===== src/rtl/jtkunio_sndlatch.sv =====
// Sound latch between the main CPU and the sound CPU.
// The main CPU pushes bytes on the rising edge of snd_wr. The sound CPU pops them
// on the falling edge of latch_rd. irq_n stays low while any byte is pending.
// Build option: define JTKUNIO_SNDFIFO_EN for a 2^FIFO_AW-deep FIFO.
// Without it the store is a single overwrite-on-push register and FIFO_AW is ignored.
module jtkunio_sndlatch #(
    parameter int FIFO_AW = 2
) (
    input  logic       clk,
    input  logic       rst_n,
    input  logic       snd_wr,
    input  logic [7:0] snd_din,
    input  logic       latch_rd,
    input  logic       ovr_clr,
    output logic [7:0] latch_dout,
    output logic       irq_n,
    output logic [2:0] level,
    output logic       overrun
);

`ifdef JTKUNIO_SNDFIFO_EN
    localparam int DEPTH = 1 << FIFO_AW;
    localparam int LW    = FIFO_AW + 1;
`else
    // FIFO_AW is accepted for interface compatibility but has no effect here
    localparam int DEPTH = 1;
    localparam int LW    = 1 + 0 * FIFO_AW;
`endif
    localparam logic [LW-1:0] LVL_FULL = LW'(DEPTH);
    localparam logic [LW-1:0] LVL_ONE  = LW'(1);

    // Edge-detect samples and write arming
    logic          wr_q, rd_q;
    logic          arm_q, arm_d;

    // Occupancy and registered outputs
    logic [LW-1:0] level_q, level_d;
    logic [7:0]    dout_q, dout_d;
    logic          irq_n_q, irq_n_d;
    logic          ovr_q, ovr_d;

    // Per-cycle events
    logic          push_det, pop_det;
    logic          empty, full;
    logic          push_ok, pop_ok;
    logic          ovr_evt;
    logic [7:0]    head;

    // Decode bus edges into push/pop events and decide which take effect.
    // arm_q blocks a push until snd_wr has been seen low after reset.
    always_comb begin
        push_det = snd_wr & ~wr_q & arm_q;
        pop_det  = rd_q & ~latch_rd;
        empty    = (level_q == '0);
        full     = (level_q == LVL_FULL);
        pop_ok   = pop_det & ~empty;
`ifdef JTKUNIO_SNDFIFO_EN
        // A full FIFO still accepts a push if a slot frees on the same edge
        push_ok  = push_det & (~full | pop_ok);
`else
        // The single register is always overwritten
        push_ok  = push_det;
`endif
        ovr_evt  = push_det & full & ~pop_ok;
        arm_d    = arm_q | ~snd_wr;
    end

`ifdef JTKUNIO_SNDFIFO_EN
    logic [7:0]         mem_q [DEPTH];
    logic [FIFO_AW-1:0] wptr_q, wptr_d;
    logic [FIFO_AW-1:0] rptr_q, rptr_d;

    // Pointer and level next-state; pointers wrap naturally at 2^FIFO_AW
    always_comb begin
        wptr_d  = wptr_q;
        rptr_d  = rptr_q;
        level_d = level_q;
        if (push_ok) wptr_d = wptr_q + FIFO_AW'(1);
        if (pop_ok)  rptr_d = rptr_q + FIFO_AW'(1);
        if (push_ok && !pop_ok)
            level_d = level_q + LVL_ONE;
        else if (!push_ok && pop_ok)
            level_d = level_q - LVL_ONE;
        head = mem_q[rptr_q];
    end

    // FIFO pointers, cleared by reset so pending bytes are discarded
    always_ff @(posedge clk or negedge rst_n) begin
        if (!rst_n) begin
            wptr_q <= '0;
            rptr_q <= '0;
        end else begin
            wptr_q <= wptr_d;
            rptr_q <= rptr_d;
        end
    end

    // FIFO storage; contents are meaningless until written so no reset
    always_ff @(posedge clk) begin
        if (push_ok) mem_q[wptr_q] <= snd_din;
    end
`else
    logic [7:0] reg_q;

    // Single-entry occupancy: any push fills it, a pop alone empties it
    always_comb begin
        level_d = level_q;
        if (push_ok)
            level_d = LVL_ONE;
        else if (pop_ok)
            level_d = '0;
        head = reg_q;
    end

    // Single data register; overwritten on every accepted push
    always_ff @(posedge clk) begin
        if (push_ok) reg_q <= snd_din;
    end
`endif

    // Output next-state: dout tracks the head while non-empty and holds otherwise.
    // A new overrun event outranks a clear in the same cycle.
    always_comb begin
        dout_d  = empty ? dout_q : head;
        irq_n_d = empty;
        ovr_d   = ovr_q;
        if (ovr_evt)
            ovr_d = 1'b1;
        else if (ovr_clr)
            ovr_d = 1'b0;
    end

    // Control and output registers with asynchronous clear
    always_ff @(posedge clk or negedge rst_n) begin
        if (!rst_n) begin
            wr_q    <= 1'b0;
            rd_q    <= 1'b0;
            arm_q   <= 1'b0;
            level_q <= '0;
            dout_q  <= 8'h00;
            irq_n_q <= 1'b1;
            ovr_q   <= 1'b0;
        end else begin
            wr_q    <= snd_wr;
            rd_q    <= latch_rd;
            arm_q   <= arm_d;
            level_q <= level_d;
            dout_q  <= dout_d;
            irq_n_q <= irq_n_d;
            ovr_q   <= ovr_d;
        end
    end

    assign latch_dout = dout_q;
    assign irq_n      = irq_n_q;
    assign level      = 3'(level_q);
    assign overrun    = ovr_q;

endmodule


===== config.mk =====
export PLATFORM = ihp-sg13g2
export DESIGN_NAME = jtkunio_sndlatch
export DESIGN_NICKNAME = d
export VERILOG_FILES = /design/src/rtl/jtkunio_sndlatch.sv
export SDC_FILE = /design/constraint.sdc
export NUM_CORES = 1
export LEC_CHECK = 0
export CAP_MARGIN = 5
export CORE_AREA = 22 22 85 88
export CTS_CLUSTER_SIZE = 5
export DETAILED_ROUTE_END_ITERATION = 7
export DIE_AREA = 0 0 107 110
export DONT_BUFFER_PORTS = 1
export GPL_ROUTABILITY_DRIVEN = 1
export HOLD_SLACK_MARGIN = 0.02
export SLEW_MARGIN = 20
export SYNTH_ARGS = -nofsm -noshare
export SYNTH_HDL_FRONTEND = slang
export SYNTH_SLANG_ARGS = --single-unit

===== constraint.sdc =====
create_clock -name clk -period 1.36 [get_ports clk]
set_input_delay 0.136 -clock clk [delete_from_list [all_inputs] [get_ports clk]]
set_output_delay 0.136 -clock clk [all_outputs]
set_load 0.1 [all_outputs]

===== ihp-sg13g2_excerpts/config.mk =====
# Some lines of ihp-sg13g2/config.mk
# A value set with ?= is a default, which the design's own settings replace.
export DONT_USE_CELLS += \
sg13g2_lgcp_1 \
sg13g2_sighold \
sg13g2_slgcp_1 \
sg13g2_dfrbp_2
export CORE_MARGIN ?= 17.5
export PLACE_DENSITY ?= 0.65
export MIN_ROUTING_LAYER    ?= Metal2
export MAX_ROUTING_LAYER    ?= Metal5

===== ihp-sg13g2_excerpts/tech.lef =====
# Some lines of ihp-sg13g2/lef/sg13g2_tech.lef
LAYER Metal2
  TYPE ROUTING ;
  DIRECTION VERTICAL ;
  PITCH 0.48 ;
  WIDTH 0.20 ;
END Metal2
LAYER Metal3
  TYPE ROUTING ;
  DIRECTION HORIZONTAL ;
  PITCH 0.42 ;
  WIDTH 0.20 ;
END Metal3
LAYER Metal4
  TYPE ROUTING ;
  DIRECTION VERTICAL ;
  PITCH 0.48 ;
  WIDTH 0.20 ;
END Metal4
LAYER Metal5
  TYPE ROUTING ;
  DIRECTION HORIZONTAL ;
  PITCH 0.42 ;
  WIDTH 0.20 ;
END Metal5
# Some lines of ihp-sg13g2/lef/sg13g2_stdcell.lef
SITE CoreSite
  CLASS CORE ;
  SIZE 0.48 BY 3.78 ;
END CoreSite

===== ihp-sg13g2_excerpts/setRC.tcl =====
# Some lines of ihp-sg13g2/setRC.tcl
# Resistance in kohm and capacitance in pF, per um of wire. Final timing uses extracted values instead.
set_layer_rc -layer Metal2 -resistance 2.53519E-03 -capacitance 1.69121E-04
set_layer_rc -layer Metal3 -resistance 1.54329E-03 -capacitance 1.82832E-04
set_layer_rc -layer Metal4 -resistance 6.31424E-04 -capacitance 1.66454E-04
set_layer_rc -layer Metal5 -resistance 6.84051E-04 -capacitance 8.57431E-05
set_wire_rc -signal -resistance 2.07259E-03 -capacitance 1.73072E-04
set_wire_rc -clock -resistance 2.48603E-03 -capacitance 1.44812E-04

===== ihp-sg13g2_excerpts/cells.lib =====
/* Excerpt of the cell library that the flow read, with its values unchanged. It holds, for a
   selection of cell families, the type with the most total area after synthesis of run 1. It also
   covers part of the worst setup path after layout of run 1. Delay tables are given for some arcs
   of that path, cut to the rows and columns near its slews and loads. Other cells, attributes and
   tables are omitted. */
/* ihp-sg13g2/lib/sg13g2_stdcell_typ_1p20V_25C.lib */
library (sg13g2_stdcell_typ_1p20V_25C) {
  delay_model : table_lookup;
  capacitive_load_unit (1,pf);
  leakage_power_unit : "1pW";
  time_unit : "1ns";
  voltage_unit : "1V";
  nom_temperature : 25;
  nom_voltage : 1.2;
  operating_conditions (sg13g2_stdcell_typ_1p20V_25C) {
    process : 1;
    temperature : 25;
    voltage : 1.2;
  }
  lu_table_template (TIMING_DELAY_7x7ds1) {
    variable_1 : input_net_transition;
    variable_2 : total_output_net_capacitance;
  }
  cell (sg13g2_buf_1) {
    area : 7.2576;
    cell_leakage_power : 110.317;
    pin (X) {
      direction : "output";
      function : "A";
      timing () {
        related_pin : "A";
        timing_sense : positive_unate;
        timing_type : combinational;
        cell_rise (TIMING_DELAY_7x7ds1) {
          index_1 ("0.0966, 0.174");
          index_2 ("0.0648, 0.108");
          values ( \
            "0.26469, 0.385024", \
            "0.286279, 0.406452" \
          );
        }
      }
    }
    pin (A) {
      direction : "input";
      capacitance : 0.00226339;
      rise_capacitance : 0.00229273;
      fall_capacitance : 0.00223405;
    }
  }
  cell (sg13g2_dfrbpq_1) {
    area : 48.9888;
    cell_leakage_power : 510.516;
    pin (Q) {
      direction : "output";
      function : "IQ";
      timing () {
        related_pin : "CLK";
        timing_sense : non_unate;
        timing_type : rising_edge;
        cell_rise (TIMING_DELAY_7x7ds1) {
          index_1 ("0.0186, 0.0966");
          index_2 ("0.0234, 0.039");
          values ( \
            "0.221556, 0.264872", \
            "0.259702, 0.303134" \
          );
        }
      }
    }
    pin (CLK) {
      direction : "input";
      capacitance : 0.00276968;
      rise_capacitance : 0.00296935;
      fall_capacitance : 0.00253673;
    }
    pin (D) {
      direction : "input";
      capacitance : 0.00141962;
      rise_capacitance : 0.00140953;
      fall_capacitance : 0.00142972;
    }
    pin (RESET_B) {
      direction : "input";
      capacitance : 0.00508666;
      rise_capacitance : 0.00509659;
      fall_capacitance : 0.00507838;
    }
    ff (IQ,IQN) {
      clear : "RESET_B'";
      clocked_on : "CLK";
      next_state : "D";
    }
  }
  cell (sg13g2_mux2_1) {
    area : 18.144;
    cell_leakage_power : 246.339;
    pin (X) {
      direction : "output";
      function : "(!S*A0)+(S*A1)";
    }
    pin (A0) {
      direction : "input";
      capacitance : 0.00278055;
      rise_capacitance : 0.00282301;
      fall_capacitance : 0.00273808;
    }
    pin (A1) {
      direction : "input";
      capacitance : 0.00288461;
      rise_capacitance : 0.0029269;
      fall_capacitance : 0.00284232;
    }
    pin (S) {
      direction : "input";
      capacitance : 0.00505031;
      rise_capacitance : 0.00509659;
      fall_capacitance : 0.00500403;
    }
  }
}

### Word level (Yosys, flattened, before mapping)

Index checks and enable logic that the tools add are counted.

* bits in registers: 22
* output and inout bits: 13

* muxes and demuxes: 4
* bitwise operators: 12
* reductions and logical operators: 2

Operators by type and width (number)
* $and A1 B1 Y1: 6
* $not A1 Y1: 5
* $mux W1: 4
* $reduce_bool A2 Y1: 2
* $or A1 B1 Y1: 1

### Depth between registers and ports, before layout

Gate-level depths: netlist of run 1.

* depth after elaboration: 6
* depth in mapped cells: 3
* depth with buffers taken out: 3

### Least setup slack after synthesis of run 1

OpenSTA, ideal clock, no wires.

* kind: reg2reg
* start: reg, netlist name latch_dout[0]
* end: reg dout_q[0], in the netlist latch_dout[0]
* setup time: 120 ps
* arrival time: 619 ps
* required time: 1240 ps
* slack: 621 ps
* cell stages (with the launch flop): 2
* buffers on the path: 0
* path through: dfrbpq_1 > mux2_1

RTL lines
* end signal, assigned: RTL line 148 `dout_q <= dout_d;`
* end, declared: RTL line 38 `logic [7:0] dout_q, dout_d;`

### Final worst setup path of run 1

* start: reg level_q, in the netlist full
* end: out level[0]

RTL lines
* start, declared: RTL line 37 `logic [LW-1:0] level_q, level_d;`
* start signal, assigned: RTL line 147 `level_q <= level_d;`
* end, declared: RTL line 17 `output logic [2:0] level,`

No word-level cell between the ends.

### Use of the excerpt's cells after synthesis of run 1

Instances and area
* dfrbpq_1: number 22, total area 1077.8 um^2
* mux2_1: number 16, total area 290.3 um^2
* buf_1: number 3, total area 21.8 um^2
* other types (9): number 12, total area 105.2 um^2
* all cells: number 53, total area 1495.1 um^2

### Worst setup path after layout of run 1, arc by arc

Loads are pin plus wire capacitance. Wire resistance can move a delay away from a plain table lookup.

* kind: reg2out
* launch clock arrival: 0.1841 ns

Arc by arc
* dfrbpq_1: pins CLK to Q, transitions rise to rise, wire delay to the input 0.0000 ns, input transition 0.0613 ns, fanout 7, output load 0.0387 pF, arc delay 0.2846 ns, output arrival 0.4686 ns
* buf_1: pins A to X, transitions rise to rise, wire delay to the input 0.0003 ns, input transition 0.1620 ns, fanout 1, output load 0.1040 pF, arc delay 0.3905 ns, output arrival 0.8595 ns

* arrival time: 0.8614 ns
* required time: 1.2240 ns
* slack: 0.3626 ns

==> flow_metrics.env, run 1 <==
export IMPL_status="complete, no violations"
export IMPL_cts_tree="built"
export IMPL_critPathBufInv=1
export IMPL_dieArea_um2=11770
export IMPL_diodes=0
export IMPL_hpwl_um=1820
export IMPL_die_w_um=107
export IMPL_fin_crit_ns=0.9974
export IMPL_clk_pin_slew_ns=0.07
export IMPL_slowest_stage="buf_1"
export IMPL_critPathMaxStageDelay_ns=0.39
export IMPL_rows=17
export IMPL_wirelength_um=2365
export IMPL_synthesis_area_um2=1495
export IMPL_vias=417
export IMPL_path_cells="buf_1"
export IMPL_worstPathRequired_ns=1.22
export IMPL_p_leak_uw=0.1544
export IMPL_peakVddDrop_mv=3.520
export IMPL_fin_skew_ns=0.003133
export IMPL_ys_top_cells_by_area="dfrbpq_1, mux2_1, buf_1"
export IMPL_synth_cell_types=12
export IMPL_cap_violations=0
export IMPL_htreeDepth=2
export IMPL_synth_top_cell_area_share_pct=72.09
export IMPL_grt_max_degree=15
export IMPL_gp_congestion=0.4834
export IMPL_hold_class="input pin to asynchronous set/reset pin"
export IMPL_wl_per_cell_um=30.32
export IMPL_finalHoldViolCount=0
export IMPL_final_cells=78
export IMPL_clock_latency_ns=0.19
export IMPL_crit_type="flip-flop to output pin"
export IMPL_ys_seq_area_share_pct=72.09
export IMPL_core_area_um2=4041
export IMPL_yosysWarnings=1
export IMPL_worst_slack_ns=0.3626
export IMPL_rsz0062_at_grt="false"
export IMPL_antenna_found_initial=0
export IMPL_area_growth_pct=13.84
export IMPL_fmaxAchievable_mhz=1003
export IMPL_first_iter_violations=17
export IMPL_rr_endpoint="head[6]"
export IMPL_grtUsageTotal_pct=3.055
export IMPL_reg2reg_slack_ns=0.50
export IMPL_worstReg2RegStart="wr_q"
export IMPL_die_h_um=110
export IMPL_placed_cells=68
export IMPL_top_layer_used="Metal4"
export IMPL_setup_viol=0
export IMPL_tns_ns=0
export IMPL_start_util_pct=37.00
export IMPL_path_delay_family="buffers and inverters"
export IMPL_clockBufferDepth=2
export IMPL_cp_start_kind="flip-flop"
export IMPL_postRouteAntennaNets=0
export IMPL_crit_arrival_ns=0.86
export IMPL_nWellTaps=0
export IMPL_post_cts_resize_count=0
export IMPL_worstSetupEndpointType="output pin"
export IMPL_ios=26
export IMPL_critPathMaxFanout=7
export IMPL_layout_nets=91
export IMPL_cts_root_buffer="buf_2"
export IMPL_drv_slew=0
export IMPL_firstDrtPassIters=4
export IMPL_synth_top_area_cell="dfrbpq_1"
export IMPL_place_worst_setup_slack_ns=0.4983
export IMPL_syn_area_per_cell_um2=28.21
export IMPL_max_slew_margin_pct=82.97
export IMPL_portBuffers=0
export IMPL_wl_metal3_um=1170
export IMPL_cts_buffers=5
export IMPL_metal2_length_um=1182
export IMPL_ys_seq_elements=22
export IMPL_overflow=0
export IMPL_drv_fanout=0
export IMPL_syn_inst=53
export IMPL_grt_pass1_vias=498
export IMPL_via_per_inst=5.346
export IMPL_cts_sinks=22
export IMPL_route_metal4_wl_um=13
export IMPL_tightest_slew_ns=0.4271
export IMPL_r2r_cells=3
export IMPL_p_per_area_nw_per_um2=940.6
export IMPL_drive_gt1_share_pct=7.692
export IMPL_grt_pass1_wl_um=3542
export IMPL_drc=0
export IMPL_period_share_pct=73.34
[per-stage QoR]
step | hold WS (ns) | util [%] | power, µW | area, µm²
global route | 0.02449 | 42.12 | 1650 | 1702
CTS | 0.02014 | 41.72 | 1609 | 1686
floorplan | 0.1682 | - | 1352 | 1553
global placement | 0.1688 | 39.52 | 1401 | 1597
detailed placement | 0.1688 | 39.52 | 1404 | 1597
finish | 0.04030 | 42.12 | 1601 | 1702
[worst max-delay path by stage]
stage,from,end,slack [ns],cells past startpoint
2_1_floorplan,latch_dout[0],latch_dout[0],0.62,1
3_5_place_dp,wr_q,head[3],0.50,3
4_1_cts,full,level[0],0.35,1
6_report,full,level[0],0.36,1
5_1_grt,full,level[0],0.30,1
3_3_place_gp,wr_q,head[6],0.53,3
[synth_stat cells (all sizes together)]
| cell | instances |
|---|---|
| o21ai | 2 |
| nand2 | 1 |
| dfrbpq | 22 |
| nand3b | 1 |
| tielo | 1 |
| tiehi | 1 |
| nand2b | 2 |
| mux2 | 16 |
| inv | 2 |
| buf | 5 |
[power by group]
part | total, µW | switching (µW) | internal [µW]
clock | 211 | 132 | 78.0
combinational | 369 | 288 | 81.6
sequential | 1020 | 34.7 | 986
total | 1600 | 455 | 1150
[worst reg2reg max path: stages (launching register included)]
cell	delay, ns
dfrbpq_1	0.18
nand3b_1	0.24
buf_2	0.19
mux2_1	0.14
[state kept, by name, summed over array words and instances (netlist names)]
signal / cells
arm_q: 1
full: 1
head: 8
irq_n: 1
latch_dout: 8
overrun: 1
rd_q: 1
wr_q: 1
[per-layer routing]
layer	track usage (%)	vias to the layer above
Metal3	5.159	2
Metal5	0	-
Metal4	0	0
Metal2	7.271	186
Metal1	-	229
[cell families after synthesis]
family | after synthesis | synth area share, %
and+or+nand+nor | 4 | 2.549
DFF | 22 | 72.09
AOI/OAI and AO/OA | 2 | 1.214
buffers and inverters | 7 | 3.762
muxes | 16 | 19.42
other | 2 | 0.9709
[cell usage in the layout, fill, tap and decap left out]
cell type      Yosys  routed
nand2b_1           2       2
tielo              1       2
buf_1              3      11
inv_1              2       4
dfrbpq_1          22      22
tiehi              1       8
nand2_1            1       1
buf_2              1       6
dlygate4sd3_1      0       3
mux2_1            16      16
nand3b_1           1       1
o21ai_1            2       2
[repair_timing]
| action | CTS | global route |
|---|---|---|
| hold endpoints to repair | 2 | 1 |
| setup buffers | 0 | 0 |
| hold buffers | 2 | 1 |
[final cells by class]
type / count / area, µm²
clock inverters: 2 / 10.89
fillers: 244 / 2339
clock buffers: 5 / 45.36
flip-flops and latches: 22 / 1078
multi-input cells: 22 / 346.5
repair buffers: 15 / 137.9
inverters: 2 / 10.89
tie cells: 10 / 72.58
Note: power is estimated with default switching activity, not from simulation.
==> run 2, diff against run 1 <==
==> constraint.sdc (replaced) <==
create_clock -name clk -period 0.84 [get_ports clk]
set_input_delay 0.084 -clock clk [delete_from_list [all_inputs] [get_ports clk]]
set_output_delay 0.084 -clock clk [all_outputs]
set_load 0.1 [all_outputs]
==> run 2 against run 1 <==
  * First-iteration DRC count is 59% higher
  * Sequential share of layout area fell by 7.1 points
  * Global-route usage is 0.40 points higher
  * Via count rose by 9.8%
  * Clock skew up 0.0024 ns
  * Combinational power is 84% higher
  * Wire length increased by 9.3%
  * Largest cell class unchanged
  * Setup slack lost 0.30 ns
  * Critical path depth grew 2
  * Hold slack gained 0.021 ns
==> flow_metrics.env, run 2 (synthesis results as in run 1) <==
export IMPL_crit_type="input pin to asynchronous set/reset pin"
export IMPL_drv_fanout=0
export IMPL_fin_crit_ns=0.7738
export IMPL_clk_pin_slew_ns=0.06
export IMPL_hold_class="input pin to flip-flop"
export IMPL_cts_root_buffer="buf_2"
export IMPL_p_per_area_nw_per_um2=1394
export IMPL_firstDrtPassIters=4
export IMPL_worstSetupEndpointType="asynchronous set/reset pin"
export IMPL_holdPathEnd="full"
export IMPL_holdPathStages=2
export IMPL_critPathMaxStageDelay_ns=0.34
export IMPL_tightest_slew_ns=0.2197
export IMPL_busiest_layer="Metal2"
export IMPL_via_per_inst=5.033
export IMPL_metal3_usage_pct=5.764
export IMPL_wirelength_um=2585
export IMPL_worstPathRequired_ns=0.88
export IMPL_layout_nets=104
export IMPL_holdCritStartpoint="latch_rd"
export IMPL_cts_buffers=5
export IMPL_worstReg2RegStart="wr_q"
export IMPL_drv_slew=0
export IMPL_layout_common_cells="dfrbpq_1, mux2_1, buf_2"
export IMPL_start_util_pct=37.00
export IMPL_path_cells="dlygate4sd3_1, buf_1, buf_2"
export IMPL_final_cells=91
export IMPL_ios=26
export IMPL_path_delay_family="buffers and inverters"
export IMPL_clockBufferDepth=2
export IMPL_diodes=0
export IMPL_wl_per_cell_um=28.41
export IMPL_die_w_um=107
export IMPL_vias=458
export IMPL_cts_tree="built"
export IMPL_use_metal2_pct=8.292
export IMPL_cts_sinks=22
export IMPL_core_area_um2=4041
export IMPL_setup_viol=0
export IMPL_layout_commonest_cell="dfrbpq_1"
export IMPL_slowest_stage="dlygate4sd3_1"
export IMPL_clock_latency_ns=0.20
export IMPL_antenna_found_initial=0
export IMPL_cts_setup_buffers=0
export IMPL_rsz0062_at_grt="false"
export IMPL_portBuffers=0
export IMPL_crit_arrival_ns=0.82
export IMPL_drc=0
export IMPL_htreeDepth=2
export IMPL_status="complete, no violations"
export IMPL_critPathMaxFanout=8
export IMPL_grt_max_degree=15
export IMPL_fin_skew_ns=0.005549
export IMPL_postRouteAntennaNets=0
export IMPL_r2r_cells=3
export IMPL_cap_violations=0
export IMPL_reg2reg_slack_ns=0.09
export IMPL_peakVddDrop_mv=6.781
export IMPL_grt_pass1_vias=561
export IMPL_overflow=0
export IMPL_hpwl_um=1951
export IMPL_cp_start_kind="input pin"
export IMPL_period_share_pct=92.12
export IMPL_drive_gt1_share_pct=20.88
export IMPL_p_leak_uw=0.1434
export IMPL_critPathBufInv=3
export IMPL_rr_endpoint="head[3]"
export IMPL_finalHoldViolCount=0
export IMPL_dieArea_um2=11770
export IMPL_gp_congestion=0.4834
export IMPL_max_slew_margin_pct=91.24
export IMPL_placed_cells=70
export IMPL_fmaxAchievable_mhz=1292
export IMPL_grtUsageTotal_pct=3.450
export IMPL_die_h_um=110
export IMPL_nWellTaps=0
export IMPL_grt_pass1_wl_um=3988
export IMPL_rows=17
export IMPL_tns_ns=0
export IMPL_first_iter_violations=27
export IMPL_use_metal4_pct=0
export IMPL_area_growth_pct=28.52
## run 2: changes by cell type in the layout (fill, tap and decap cells not counted), sizes merged
cell	change
dlygate4sd3	+9
buf	+4
## run 2: per-layer routing
metal	wire length (µm)	part of all wire, %
Metal4	6	0.23
Metal5	0	0
Metal2	1423	55
Metal3	1155	45
## run 2: per-stage QoR
stage / area (µm²) / total power, µW / hold slack, ns / utilization [%] / setup WS, ns
2_1_floorplan: 1553 / 2188 / 0.1162 / - / 0.1006
3_3_place_gp: 1637 / 2308 / 0.1173 / 40.50 / 0.1188
3_5_place_dp: 1637 / 2312 / 0.1172 / 40.50 / 0.1154
4_1_cts: 1900 / 2691 / 0.05468 / 47.01 / 0.03866
5_1_grt: 1921 / 2769 / 0.05013 / 47.55 / 0.003957
6_report: 1921 / 2679 / 0.06095 / 47.55 / 0.06623
## run 2: repair_timing
| item | CTS | global route |
|---|---|---|
| hold buffers | 12 | 0 |
| endpoints found under the setup margin | 1 | 9 |
| gates resized for setup | 2 | 2 |
| hold endpoints to repair | 26 | 0 |
## run 2: worst max path at each step
stage	startpoint	cells after the start	end	slack, ns
after floorplan	latch_dout[0]	1	latch_dout[0]	0.10
after global placement	wr_q	3	head[2]	0.12
after detailed placement	wr_q	3	head[3]	0.12
after CTS	full	2	level[0]	0.04
after global routing	full	2	level[0]	0.004
final	rst_n	3	latch_dout[1]	0.07
## run 2: final cells by class
| class | count | area [µm²] |
|---|---|---|
| tie | 10 | 72.58 |
| inverter | 2 | 10.89 |
| timing repair buffer | 28 | 355.6 |
| sequential | 22 | 1080 |
| fill | 242 | 2119 |
| clock inverter | 2 | 10.89 |
| clock buffer | 5 | 45.36 |
| multi-input combinational | 22 | 346.5 |
## run 2: power by group
part | total (µW) | internal (µW) | switching, µW
clock network | 341 | 126 | 214
registers | 1660 | 1600 | 61.1
logic | 679 | 195 | 484
total | 2680 | 1920 | 759
